==> config.mk <==
export PLATFORM = asap7
export DESIGN_NAME = tx_protocol_module_flat
export DESIGN_NICKNAME = d
export VERILOG_FILES = /design/src/rtl/tx_protocol_pkg.sv /design/src/rtl/tx_protocol_if.sv /design/src/rtl/tx_protocol_crc_receive_timer.sv /design/src/rtl/tx_protocol_module.sv /design/src/flat_wrapper.sv
export SDC_FILE = /design/constraint.sdc
export NUM_CORES = 1
export LEC_CHECK = 0
export ABC_AREA = 1
export BUFFER_PORTS_ARGS = -buffer_cell BUFx2_ASAP7_75t_R
export CAP_MARGIN = 20
export CORE_ASPECT_RATIO = 2
export CORE_MARGIN = 1.2
export CORE_UTILIZATION = 30
export CORNER = TC
export CTS_CLUSTER_DIAMETER = 40
export CTS_CLUSTER_SIZE = 24
export DETAILED_ROUTE_END_ITERATION = 12
export SLEW_MARGIN = 20
export SYNTH_ARGS = -nofsm -noshare
export SYNTH_HDL_FRONTEND = slang
export SYNTH_SLANG_ARGS = --single-unit
==> constraint.sdc <==
# times in ps, capacitances in fF
create_clock -name CLK -period 380 [get_ports CLK]
set_input_delay 0 -clock CLK [delete_from_list [all_inputs] [get_ports CLK]]
set_output_delay 0 -clock CLK [all_outputs]
set_load 1 [all_outputs]
==> src/rtl/tx_protocol_pkg.sv <==
// Shared definitions for the transmit protocol block.
// Holds the transmit state encoding, ALERT register bit positions,
// TRANSMIT register field positions and the SOP type codes.
package tx_protocol_pkg;

    typedef enum logic [2:0] {
        ST_IDLE,
        ST_WAIT_CC,
        ST_SEND,
        ST_WAIT_CRC,
        ST_REPORT_SUCCESS,
        ST_REPORT_FAILED,
        ST_REPORT_DISCARDED
    } tx_state_e;

    // ALERT register bits owned by the transmitter.
    localparam int ALERT_TX_FAILED_BIT    = 4;
    localparam int ALERT_TX_DISCARDED_BIT = 5;
    localparam int ALERT_TX_SUCCESS_BIT   = 6;
    localparam int ALERT_STICKY_LSB       = ALERT_TX_FAILED_BIT;

    // TRANSMIT register fields.
    localparam int TRANSMIT_SOP_LSB   = 0;
    localparam int TRANSMIT_SOP_MSB   = 2;
    localparam int TRANSMIT_RETRY_LSB = 4;
    localparam int TRANSMIT_RETRY_MSB = 5;

    typedef enum logic [2:0] {
        SOP_SOP         = 3'd0,
        SOP_SOP_P       = 3'd1,
        SOP_SOP_PP      = 3'd2,
        SOP_DBG_P       = 3'd3,
        SOP_DBG_PP      = 3'd4,
        SOP_HARD_RESET  = 3'd5,
        SOP_CABLE_RESET = 3'd6
    } sop_type_e;

    // Hard Reset and Cable Reset are never acknowledged with GoodCRC.
    function automatic logic sop_skips_crc(input logic [2:0] sop);
        return (sop == SOP_HARD_RESET) || (sop == SOP_CABLE_RESET);
    endfunction

endpackage

==> src/rtl/tx_protocol_if.sv <==
// Bus bundle between the transmit engine and its environment
// (register file, TX buffer, PHY, receive path).
//   master : transmit engine side (drives oALERT, oDIR_READ, oDATA_to_PHY,
//            oPHY_Valid, oTx_State_Machine_ACTIVE)
//   slave  : environment side (drives Start, iTRANSMIT, iTX_BYTE_COUNT,
//            iTX_BUF_DATA, iALERT, CC_IDLE, CC_Busy, PHY_Ready,
//            GoodCRC_Received, Rx_Message_Received)
interface tx_protocol_if;
    logic        Start;
    logic [7:0]  iTRANSMIT;
    logic [7:0]  iTX_BYTE_COUNT;
    logic [7:0]  iTX_BUF_DATA;
    logic [15:0] iALERT;
    logic        CC_IDLE;
    logic        CC_Busy;
    logic        PHY_Ready;
    logic        GoodCRC_Received;
    logic        Rx_Message_Received;
    logic [15:0] oALERT;
    logic [7:0]  oDIR_READ;
    logic [7:0]  oDATA_to_PHY;
    logic        oPHY_Valid;
    logic        oTx_State_Machine_ACTIVE;

    modport master (
        input  Start, iTRANSMIT, iTX_BYTE_COUNT, iTX_BUF_DATA, iALERT,
               CC_IDLE, CC_Busy, PHY_Ready, GoodCRC_Received, Rx_Message_Received,
        output oALERT, oDIR_READ, oDATA_to_PHY, oPHY_Valid, oTx_State_Machine_ACTIVE
    );

    modport slave (
        output Start, iTRANSMIT, iTX_BYTE_COUNT, iTX_BUF_DATA, iALERT,
               CC_IDLE, CC_Busy, PHY_Ready, GoodCRC_Received, Rx_Message_Received,
        input  oALERT, oDIR_READ, oDATA_to_PHY, oPHY_Valid, oTx_State_Machine_ACTIVE
    );
endinterface

==> src/rtl/tx_protocol_crc_receive_timer.sv <==
// GoodCRC wait timer.
//   CLK, reset : clock, async active-low reset
//   clear      : forces the count to zero (has priority)
//   enable     : advance the count by one per cycle
//   expired    : count has reached CRC_TIMEOUT-1 (saturates there)
module crc_receive_timer #(
    parameter int CRC_TIMEOUT = 24
) (
    input  logic CLK,
    input  logic reset,
    input  logic clear,
    input  logic enable,
    output logic expired
);
    localparam int CW = $clog2(CRC_TIMEOUT + 1);

    logic [CW-1:0] count_q, count_d;

    assign expired = (count_q == CW'(CRC_TIMEOUT - 1));

    always_comb begin
        count_d = count_q;
        if (clear)
            count_d = '0;
        else if (enable && !expired)
            count_d = count_q + CW'(1);
    end

    always_ff @(posedge CLK or negedge reset) begin
        if (!reset) count_q <= '0;
        else        count_q <= count_d;
    end
endmodule

==> src/rtl/tx_protocol_module.sv <==
// Transmit protocol engine: waits for a clear line, streams the TX buffer
// to the PHY byte by byte, waits for GoodCRC with retries, and reports the
// outcome through sticky ALERT bits 6 (success), 5 (discarded), 4 (failed).
//   CLK, reset : clock, async active-low reset
//   bus        : tx_protocol_if.master (register, buffer, PHY and receive
//                path signals)
module tx_protocol_module
    import tx_protocol_pkg::*;
#(
    parameter int CRC_TIMEOUT = 24,
    parameter int MAX_BYTES   = 30
) (
    input  logic          CLK,
    input  logic          reset,
    tx_protocol_if.master bus
);
    tx_state_e   state_q, state_d;
    logic [7:0]  dir_q, dir_d;
    logic [7:0]  count_q, count_d;
    logic [2:0]  sop_q, sop_d;
    logic [1:0]  retries_q, retries_d;
    logic [2:0]  sticky_q, sticky_d;   // ALERT[6:4]
    logic [15:0] alert_q, alert_d;

    logic timer_clear, timer_en, timer_expired;
    logic handshake, last_byte, bad_count;

    assign timer_en    = (state_q == ST_WAIT_CRC);
    assign timer_clear = !timer_en;

    crc_receive_timer #(.CRC_TIMEOUT(CRC_TIMEOUT)) u_crc_timer (
        .CLK     (CLK),
        .reset   (reset),
        .clear   (timer_clear),
        .enable  (timer_en),
        .expired (timer_expired)
    );

    assign handshake = (state_q == ST_SEND) && bus.PHY_Ready;
    assign last_byte = (dir_q == count_q - 8'd1);
    assign bad_count = (bus.iTX_BYTE_COUNT == 8'd0) || (int'(bus.iTX_BYTE_COUNT) > MAX_BYTES);

    always_comb begin
        state_d   = state_q;
        dir_d     = dir_q;
        count_d   = count_q;
        sop_d     = sop_q;
        retries_d = retries_q;
        sticky_d  = sticky_q;
        unique case (state_q)
            ST_IDLE: begin
                if (bus.Start) begin
                    sop_d     = bus.iTRANSMIT[TRANSMIT_SOP_MSB:TRANSMIT_SOP_LSB];
                    retries_d = bus.iTRANSMIT[TRANSMIT_RETRY_MSB:TRANSMIT_RETRY_LSB];
                    count_d   = bus.iTX_BYTE_COUNT;
                    sticky_d  = '0;
                    // An unusable length is rejected before touching the line.
                    state_d   = bad_count ? ST_REPORT_FAILED : ST_WAIT_CC;
                end
            end
            ST_WAIT_CC: begin
                // Every attempt, including retries, streams from address 0.
                dir_d = '0;
                if (bus.Rx_Message_Received)
                    state_d = ST_REPORT_DISCARDED;
                else if (bus.CC_IDLE && !bus.CC_Busy)
                    state_d = ST_SEND;
            end
            ST_SEND: begin
                if (handshake) begin
                    dir_d = dir_q + 8'd1;
                    if (last_byte)
                        state_d = sop_skips_crc(sop_q) ? ST_REPORT_SUCCESS : ST_WAIT_CRC;
                end
            end
            ST_WAIT_CRC: begin
                // GoodCRC wins over a simultaneous timeout.
                if (bus.GoodCRC_Received) begin
                    state_d = ST_REPORT_SUCCESS;
                end else if (timer_expired) begin
                    if (retries_q != 2'd0) begin
                        retries_d = retries_q - 2'd1;
                        state_d   = ST_WAIT_CC;
                    end else begin
                        state_d = ST_REPORT_FAILED;
                    end
                end
            end
            ST_REPORT_SUCCESS: begin
                sticky_d[ALERT_TX_SUCCESS_BIT - ALERT_STICKY_LSB] = 1'b1;
                state_d = ST_IDLE;
            end
            ST_REPORT_FAILED: begin
                sticky_d[ALERT_TX_FAILED_BIT - ALERT_STICKY_LSB] = 1'b1;
                state_d = ST_IDLE;
            end
            ST_REPORT_DISCARDED: begin
                sticky_d[ALERT_TX_DISCARDED_BIT - ALERT_STICKY_LSB] = 1'b1;
                state_d = ST_IDLE;
            end
            default: state_d = ST_IDLE;
        endcase
    end

    assign alert_d = bus.iALERT | (16'(sticky_d) << ALERT_STICKY_LSB);

    always_ff @(posedge CLK or negedge reset) begin
        if (!reset) begin
            state_q   <= ST_IDLE;
            dir_q     <= '0;
            count_q   <= '0;
            sop_q     <= '0;
            retries_q <= '0;
            sticky_q  <= '0;
            alert_q   <= '0;
        end else begin
            state_q   <= state_d;
            dir_q     <= dir_d;
            count_q   <= count_d;
            sop_q     <= sop_d;
            retries_q <= retries_d;
            sticky_q  <= sticky_d;
            alert_q   <= alert_d;
        end
    end

    // Outputs decode straight from the state register so an asserted reset
    // clears them in the same cycle.
    assign bus.oALERT                   = alert_q;
    assign bus.oDIR_READ                = dir_q;
    assign bus.oPHY_Valid               = (state_q == ST_SEND);
    assign bus.oDATA_to_PHY             = bus.oPHY_Valid ? bus.iTX_BUF_DATA : 8'd0;
    assign bus.oTx_State_Machine_ACTIVE = (state_q != ST_IDLE);
endmodule

==> src/flat_wrapper.sv <==
// flat-port wrapper written by rule: the top's interface ports become plain ports
module tx_protocol_module_flat import tx_protocol_pkg::*;
#(
    parameter int CRC_TIMEOUT = 24,
    parameter int MAX_BYTES   = 30
)
  (CLK, reset, bus_Start, bus_iTRANSMIT, bus_iTX_BYTE_COUNT, bus_iTX_BUF_DATA, bus_iALERT, bus_CC_IDLE, bus_CC_Busy, bus_PHY_Ready, bus_GoodCRC_Received, bus_Rx_Message_Received, bus_oALERT, bus_oDIR_READ, bus_oDATA_to_PHY, bus_oPHY_Valid, bus_oTx_State_Machine_ACTIVE);
  tx_protocol_if bus_i ();
  input  logic CLK;
  input  logic reset;
  input wire logic [$bits(bus_i.Start)-1:0] bus_Start;
  input wire logic [$bits(bus_i.iTRANSMIT)-1:0] bus_iTRANSMIT;
  input wire logic [$bits(bus_i.iTX_BYTE_COUNT)-1:0] bus_iTX_BYTE_COUNT;
  input wire logic [$bits(bus_i.iTX_BUF_DATA)-1:0] bus_iTX_BUF_DATA;
  input wire logic [$bits(bus_i.iALERT)-1:0] bus_iALERT;
  input wire logic [$bits(bus_i.CC_IDLE)-1:0] bus_CC_IDLE;
  input wire logic [$bits(bus_i.CC_Busy)-1:0] bus_CC_Busy;
  input wire logic [$bits(bus_i.PHY_Ready)-1:0] bus_PHY_Ready;
  input wire logic [$bits(bus_i.GoodCRC_Received)-1:0] bus_GoodCRC_Received;
  input wire logic [$bits(bus_i.Rx_Message_Received)-1:0] bus_Rx_Message_Received;
  output wire logic [$bits(bus_i.oALERT)-1:0] bus_oALERT;
  output wire logic [$bits(bus_i.oDIR_READ)-1:0] bus_oDIR_READ;
  output wire logic [$bits(bus_i.oDATA_to_PHY)-1:0] bus_oDATA_to_PHY;
  output wire logic [$bits(bus_i.oPHY_Valid)-1:0] bus_oPHY_Valid;
  output wire logic [$bits(bus_i.oTx_State_Machine_ACTIVE)-1:0] bus_oTx_State_Machine_ACTIVE;
  assign bus_i.Start = bus_Start;
  assign bus_i.iTRANSMIT = bus_iTRANSMIT;
  assign bus_i.iTX_BYTE_COUNT = bus_iTX_BYTE_COUNT;
  assign bus_i.iTX_BUF_DATA = bus_iTX_BUF_DATA;
  assign bus_i.iALERT = bus_iALERT;
  assign bus_i.CC_IDLE = bus_CC_IDLE;
  assign bus_i.CC_Busy = bus_CC_Busy;
  assign bus_i.PHY_Ready = bus_PHY_Ready;
  assign bus_i.GoodCRC_Received = bus_GoodCRC_Received;
  assign bus_i.Rx_Message_Received = bus_Rx_Message_Received;
  assign bus_oALERT = bus_i.oALERT;
  assign bus_oDIR_READ = bus_i.oDIR_READ;
  assign bus_oDATA_to_PHY = bus_i.oDATA_to_PHY;
  assign bus_oPHY_Valid = bus_i.oPHY_Valid;
  assign bus_oTx_State_Machine_ACTIVE = bus_i.oTx_State_Machine_ACTIVE;
  tx_protocol_module #(.CRC_TIMEOUT(CRC_TIMEOUT), .MAX_BYTES(MAX_BYTES)) u_core (.CLK(CLK), .reset(reset), .bus(bus_i));
endmodule
==> results of run 1 <==
## per-layer routing
layer,global-route usage,vias to the layer above
M7,0,-
M6,0,0
M5,0.0346,0
M4,0.0185,60
M3,0.161,148
M2,0.0885,1704
M1,-,1293
## flip-flops by register name, summed over array words and instances (netlist names)
register	cells
u_core.bus.oALERT	16
u_core.bus.oDIR_READ	8
u_core.count_q	8
u_core.retries_q	2
u_core.sop_q	3
u_core.state_q	3
u_core.sticky_q	3
u_core.u_crc_timer.count_q	5
## cell families (layout without fill, tap and decap cells)
family	count (synthesis)	in the layout
flops	48	48
buf+inv	59	253
other cells	1	48
xor+xnor	10	10
compound gates	58	58
simple gates	95	95
## stage by stage
step	area [µm²]	setup slack, ps
final	58.5	45.3
after global routing	58.5	32.3
after global placement	49.2	64.4
after floorplan	40.6	88.9
after CTS	57.9	46.5
after detailed placement	49.2	63.5
## placed cells by master (no fill, tap or decap), drive strengths merged, types with 8 or more instances in the layout
cell	Yosys	layout
BUF	6	197
INV	53	55
DFFASRHQN	48	48
TIEHI	1	48
NOR2	37	37
AO21	26	26
AND3	25	25
OA21	9	9
OAI21	9	9
NAND2	9	9
AOI21	8	8
XOR2	8	8
## tightest hold or removal path, cell delays in order
cell	delay (ps)
BUFx2	25
AND3x1	20
BUFx2	17
AO21x1	17
## where the power goes
part	internal (mW)	switching, mW
logic	0.205	0.231
clock network	0.0282	0.0525
registers	0.182	0.0418
## final cells by class
cell class	instances	area share
clock inverter	3	0.00798
timing repair buffer	192	0.240
multi-input combinational	163	0.295
tie	48	0.0359
tap	116	0.0579
inverter	53	0.0434
sequential	48	0.311
clock buffer	5	0.00873
## worst max-delay path by stage
stage | startpoint | end | slack, ps | cells after the start
floorplan | u_core.count_q[1] | u_core.state_q[0] | 89 | 11
global placement | u_core.state_q[1] | u_core.state_q[0] | 64 | 9
detailed placement | u_core.state_q[1] | u_core.state_q[1] | 63 | 9
CTS | u_core.state_q[1] | u_core.bus.oALERT[4] | 46 | 7
global route | u_core.state_q[1] | u_core.bus.oALERT[4] | 32 | 7
finish | u_core.state_q[1] | u_core.bus.oALERT[4] | 45 | 7
==> flow_metrics.tcl, run 1 <==
set metrics [dict create \
    worstSetupEndpointType "register" \
    postCtsSetupBuffers 0 \
    leakage_nw 39.8 \
    cp_slowest_cell "DFFASRHQNx1" \
    drc 0 \
    synth_common_cells "48 x DFFASRHQNx1, 44 x INVx1, 31 x NOR2x1" \
    min_from "bus_Start" \
    crit_type "reg2reg" \
    path_cells "NAND2x2 -> NOR2x2 -> AND2x2 -> INVx1 -> AO32x1 -> OR2x2 -> BUFx2" \
    cts_resized 0 \
    avgRoutedWirePerCell_um 1.53 \
    skew_ps 4.12 \
    clk_path_buf_depth 2 \
    yosys.area_share.xor_xnor 0.0420 \
    tns_ps 0 \
    synth_comb_area_leader "simple AND/OR/NAND/NOR gates" \
    r2r-end "u_core.bus.oALERT[4]" \
    setup.worst_path.start_class "register" \
    worst_slew_pin_slew_ps 138 \
    cp_max_fo 11 \
    worstPathRequired_ps 427 \
    cts-root-buf "BUFx4" \
    grt_pass1_wl_mm 1.55 \
    synth-simple-area-share 0.248 \
    powerDensity_mw_per_mm2 12700 \
    final_core_util 0.470 \
    globalRoute.totalOverflow 0 \
    r2r_start "u_core.state_q[1]" \
    ys_types 34 \
    die-area_um2 192 \
    outcome "finished, final reports clean" \
    cts_buffers 5 \
    port_buffers 78 \
    fin_hold_ws_ps 1.11 \
    max_cap_violations 0 \
    cts_tree "built" \
    hold_violations 0 \
    ios 82 \
    die_w_um 10.4 \
    dr_wl_m4_um 58 \
    drt-m2-wl_um 248 \
    synth_top_cell_by_area "DFFASRHQNx1" \
    synth-main-ff-cell "DFFASRHQNx1" \
    rsz0062_at_grt "false" \
    avgSynthCellArea_um2 0.142 \
    syn_to_final_growth_pct 51.6 \
    drt_wl_total_um 963 \
    ys_seq_area_frac 0.472 \
    antennaDiodeCount 0 \
    totalPowerFinal_mw 0.741 \
    hpwlAfterDp_um 737 \
    drv_slew 0 \
    dp.cells 507 \
    fp.dieH_um 18.4 \
    cp.arrival_ps 382 \
    synth_most_common_cell "DFFASRHQNx1" \
    clock_latency_ps 60 \
    layout_min_cycle_time_ps 335 \
    r2r_cells 7 \
    register_area_um2 18.2 \
    syn_inst 271 \
    synth_compound_area_frac 0.158 \
    synth_area_leaders "DFFASRHQNx1 47%, NOR2x1 7.0%, AND3x1 5.4%" \
    start_util 0.310 \
    drive_gt1_frac 0.488 \
    cts_hold_buf 105 \
    slew_headroom 0.568 \
    synthAdderAreaFrac 0 \
    critPathBufInv 2 \
    synth-seq-cells 48 \
    num-nets-final 559 \
    grt_pass1_vias 3369 \
    num_rows 58 \
    drtAntennaViolNets 0 \
    maxUsedRoutingLayer "M5" \
    setup_viol 0 \
    syn_area_um2 38.6 \
    multi_input_area_um2 17.2 \
    hold_end "u_core.sop_q[0]" \
    layout.cells.non_filler 628 \
    timing.final.crit_share 0.881 \
    hp-class "in2reg" \
    max_freq_mhz 2990 \
    min_path_cells 4 \
    critPathTopFamily "simple AND/OR/NAND/NOR gates" \
    ys_warn_count 1 \
    cts_sinks 48 \
    coreArea_um2 124 \
    wl_m3_um 584 \
    grt_max_degree 30 \
    fillerInstances 708 \
    slowest_delay_ps 91 \
    cts-htree-levels 2 \
    r2r_slack_ps 45 \
    vdd_drop_max_v 0.00288 \
    dr.pass1.iters 3 \
    first_iter_violations 53 \
    clk_pin_slew_ps 29 \
    routabilityCongestion 0.564 \
    vias 3205 \
    grt_usage 0.0632 \
    synth-async-reset-ratio 1.00 \
    synth.top_cell.area_share 0.472 \
    vias_per_cell 5.10 \
]
Note: power is estimated with default switching activity, not from simulation.
==> run 2: changes to the inputs <==
- CTS_BUF_LIST: not set -> BUFx16f_ASAP7_75t_R
- PLACE_DENSITY: not set -> 0.52
==> flow_metrics.tcl, run 2 (synthesis gave the netlist of run 1 again) <==
set metrics [dict create \
    outcome "finished with violations" \
    violations "negative hold slack" \
    grt_max_degree 49 \
    cts_hold_buf 63 \
    max_freq_mhz 3140 \
    crit_type "reg2reg" \
    num_rows 58 \
    p_sw_mw 0.323 \
    setup_viol 0 \
    seqPwrFrac 0.289 \
    max_cap_violations 0 \
    timing.final.crit_share 0.839 \
    cts-htree-levels 2 \
    rsz0062_at_grt "false" \
    coreArea_um2 124 \
    clk_path_buf_depth 2 \
    setup.worst_path.start_class "register" \
    die_w_um 10.4 \
    routabilityCongestion 0.541 \
    skew_ps 3.00 \
    final_cell_mix "141 x BUFx2, 48 x DFFASRHQNx1, 48 x TIEHIx1, 45 x INVx1, 31 x NOR2x1" \
    clk_pin_slew_ps 14 \
    postCtsSetupBuffers 0 \
    p_sw_frac 0.413 \
    ios 82 \
    worstSetupEndpointType "register" \
    wl_m3_um 538 \
    avgRoutedWirePerCell_um 1.58 \
    final_core_util 0.448 \
    tns_ps 0 \
    grt_usage 0.0603 \
    cp_slowest_cell "DFFASRHQNx1" \
    path_cells "INVx2 -> AND3x1 -> INVx6 -> OAI22x1 -> AO21x1 -> AO21x2 -> INVx1 -> AOI21x1 -> NOR2x2" \
    power_frac_clock 0.196 \
    clock_latency_ps 42 \
    place_area_um2 49.3 \
    layout_min_cycle_time_ps 319 \
    final_cell_area_um2 55.7 \
    comb_power_share 0.515 \
    num-nets-final 510 \
    drt-m2-wl_um 257 \
    totalPowerFinal_mw 0.781 \
    slew_headroom 0.324 \
    vias_per_cell 5.20 \
    intPower_mw 0.458 \
    grt_pass1_wl_mm 1.46 \
    hp-class "in2async" \
    cts-root-buf "BUFx16f" \
    grt_pass1_vias 3169 \
    cp_max_fo 7 \
    fin_hold_ws_ps -1.50 \
    final_common_cell "BUFx2" \
    leakage_nw 37.8 \
    globalRoute.totalOverflow 0 \
    fillerInstances 683 \
    vias 3008 \
    place_ws_ps 62.1 \
    die-area_um2 192 \
    syn_to_final_growth_pct 44.5 \
    worstPathRequired_ps 403 \
    dr_wl_m4_um 44 \
    drc 0 \
    largest_reg_flops 16 \
    cts_sinks 48 \
    critPathBufInv 3 \
    layout.cells.non_filler 579 \
    cts_buffers 5 \
    first_iter_violations 18 \
    dp.cells 508 \
    drtAntennaViolNets 0 \
    start_util 0.310 \
    drv_slew 0 \
    setup_ws_ps 61.1 \
    port_buffers 78 \
    critPathTopFamily "compound AO/OA/AOI/OAI gates" \
    dr.pass1.iters 3 \
    antennaDiodeCount 0 \
    cts_resized 0 \
    slowest_delay_ps 86 \
    hold_violations 3 \
    hpwlAfterDp_um 718 \
    powerDensity_mw_per_mm2 14000 \
    worst_slew_pin_slew_ps 216 \
    cp.arrival_ps 342 \
    cts_tree "built" \
    drive_gt1_frac 0.432 \
    vdd_drop_max_v 0.00298 \
    drt_wl_total_um 912 \
    fp.dieH_um 18.4 \
]
[run 2: final cells by class]
| cell class | count | area, µm² | area share |
|---|---|---|---|
| tap | 116 | 3.38 | 0.0607 |
| inverter | 53 | 2.54 | 0.0455 |
| multi-input combinational | 163 | 17.2 | 0.310 |
| clock buffer | 5 | 1.60 | 0.0288 |
| sequential | 48 | 18.2 | 0.327 |
| tie | 48 | 2.10 | 0.0377 |
| clock inverter | 3 | 0.175 | 0.00314 |
| timing repair buffer | 143 | 10.5 | 0.188 |
[run 2: final timing paths]
check | start | end | slack (ps) | cells past startpoint
setup / recovery | u_core.state_q[1] | u_core.state_q[0] | 61 | 9
setup reg to reg | u_core.state_q[1] | u_core.state_q[0] | 61 | 9
hold reg to reg | u_core.sticky_q[1] | u_core.sticky_q[1] | 68 | 2
min in group CLK | bus_iTRANSMIT[5] | u_core.retries_q[1] | 1 | 3
hold / removal | reset | u_core.bus.oALERT[13] | -2 | 1
max in group asynchronous | reset | u_core.bus.oALERT[6] | 336 | 1
[run 2: layer usage]
layer | part of all wire | vias up | GRT usage
M1 | - | 1196 | -
M2 | 0.28 | 1633 | 0.0897
M3 | 0.59 | 113 | 0.148
M4 | 0.048 | 66 | 0.0162
M5 | 0.078 | 0 | 0.0365
M6 | 0 | 0 | 0
M7 | 0 | - | 0
[run 2: power by group through the flow]
stage,clock network (mW),registers [mW],logic (mW)
global route,0.160,0.229,0.425
floorplan,0,0.224,0.336
CTS,0.155,0.226,0.407
detailed placement,0,0.229,0.395
finish,0.153,0.226,0.402
global placement,0,0.228,0.392
==> run 3: changes to the inputs <==
- PLACE_DENSITY: 0.52 -> 0.54
- clock period: 380 -> 265 ps (I/O delays scaled with it)
==> flow_metrics.tcl, run 3 (synthesis gave the netlist of run 1 again) <==
set metrics [dict create \
    drc 0 \
    violations "negative setup slack" \
    r2r_cells 11 \
    skew_ps 3.94 \
    slowest_delay_ps 68 \
    vias_per_cell 5.16 \
    final_cell_area_um2 59.5 \
    final_cell_mix "142 x BUFx2, 48 x DFFASRHQNx1, 48 x TIEHIx1, 43 x INVx1, 37 x BUFx3" \
    die_w_um 10.4 \
    clock_latency_ps 43 \
    vdd_drop_max_v 0.00529 \
    hold_violations 0 \
    place_area_um2 52.5 \
    grt_pass1_vias 3247 \
    port_buffers 78 \
    drv_slew 0 \
    rsz0062_at_grt "true" \
    cp_slowest_cell "DFFASRHQNx1" \
    path_cells "NAND2x2 -> NOR2x2 -> NAND2x2 -> NOR2x1 -> NOR2x1 -> NOR2x2 -> INVx2 -> NOR2x1 -> AOI21x1 -> NOR3x1 -> NOR2x2" \
    grt_pass1_wl_mm 1.49 \
    num-nets-final 550 \
    cts-root-buf "BUFx16f" \
    hp-class "in2reg" \
    max_cap_violations 0 \
    worstPathRequired_ps 287 \
    dp.cells 543 \
    min_path_cells 3 \
    fp.dieH_um 18.4 \
    hpwlAfterDp_um 752 \
    crit_type "reg2reg" \
    layout.cells.non_filler 619 \
    layout_min_cycle_time_ps 290 \
    setup.worst_path.start_class "register" \
    max_freq_mhz 3450 \
    powerDensity_mw_per_mm2 21000 \
    coreArea_um2 124 \
    setup_ws_ps -25.1 \
    grt_usage 0.0610 \
    drive_gt1_frac 0.481 \
    slew_headroom 0.494 \
    vias 3195 \
    critPathBufInv 1 \
    die-area_um2 192 \
    antennaDiodeCount 0 \
    final_core_util 0.478 \
    largest_reg_flops 16 \
    cts_sinks 48 \
    num_rows 58 \
    setup_viol 3 \
    leakage_nw 43.7 \
    globalRoute.totalOverflow 0 \
    first_iter_violations 37 \
    outcome "finished with violations" \
    crit_cells 11 \
    cp_max_fo 5 \
    cp.arrival_ps 312 \
    worstSetupEndpointType "register" \
    critPathTopFamily "simple AND/OR/NAND/NOR gates" \
    drtAntennaViolNets 0 \
    drt_wl_total_um 936 \
    syn_to_final_growth_pct 54.3 \
    start_util 0.310 \
    cts-htree-levels 2 \
    routabilityCongestion 0.537 \
    avgRoutedWirePerCell_um 1.51 \
    cts_tree "built" \
    clk_path_buf_depth 2 \
    final_common_cell "BUFx2" \
    fillerInstances 696 \
    clk_pin_slew_ps 12 \
    grt_max_degree 49 \
    cts_buffers 5 \
    totalPowerFinal_mw 1.25 \
    dr.pass1.iters 2 \
    worst_slew_pin_slew_ps 162 \
    ios 82 \
    timing.final.crit_share 1.09 \
]
-- run 3: layout make-up --
cell class	instances	area [µm²]	area share
well taps	116	3.38	0.0569
repair buffers	183	14.2	0.238
multi-input cells	163	17.2	0.290
inverters	53	2.55	0.0429
clock inverters	3	0.219	0.00368
flip-flops and latches	48	18.2	0.306
clock buffers	5	1.60	0.0270
tie cells	48	2.10	0.0353
-- run 3: through the flow --
stage,setup slack [ps],hold WS (ps),TNS (ps)
after floorplan,-25.2,-21.2,-85.8
after global placement,-22.0,5.55,-52.1
after detailed placement,-27.7,5.49,-67.9
after CTS,-24.1,0.454,-56.6
after global routing,-35.4,1.76,-104
final,-25.1,3.14,-70.3
-- run 3: worst paths after layout --
path,start,end,slack [ps]
hold reg to reg,u_core.sticky_q[0],u_core.sticky_q[0],69
setup reg to reg,u_core.count_q[1],u_core.state_q[1],-25
setup / recovery,u_core.count_q[1],u_core.state_q[1],-25
hold / removal,bus_iTX_BYTE_COUNT[1],u_core.count_q[1],3
min in group asynchronous,reset,u_core.bus.oALERT[10],7
max in group asynchronous,reset,u_core.count_q[2],212
-- run 3: what timing repair did --
item / CTS / global route
endpoints found under the hold margin: 48 / 1
gates resized for setup: 0 / 0
pin swaps: 3 / 5
endpoints found under the setup margin: 3 / 5
hold buffers: 63 / 1
setup buffers: 1 / 3
-- run 3: worst reg2reg max path, stage by stage, from the launching register on --
cell and delay (ps):
DFFASRHQNx1 68, NAND2x2 33, NOR2x2 23, NAND2x2 17, NOR2x1 15, NOR2x1 18
NOR2x2 16, INVx2 9, NOR2x1 10, AOI21x1 24, NOR3x1 27, NOR2x2 12
-- run 3: layer usage --
metal | track usage | wire length (µm)
M5 | 0.0377 | 80
M2 | 0.0876 | 256
M3 | 0.156 | 567
M7 | 0 | 0
M6 | 0 | 0
M4 | 0.0102 | 33
-- run 3: report_power, final --
group | internal, mW | leakage [nW] | switching (mW)
clock | 0.135 | 2.79 | 0.0863
combinational | 0.362 | 32.9 | 0.360
sequential | 0.264 | 8.04 | 0.0435
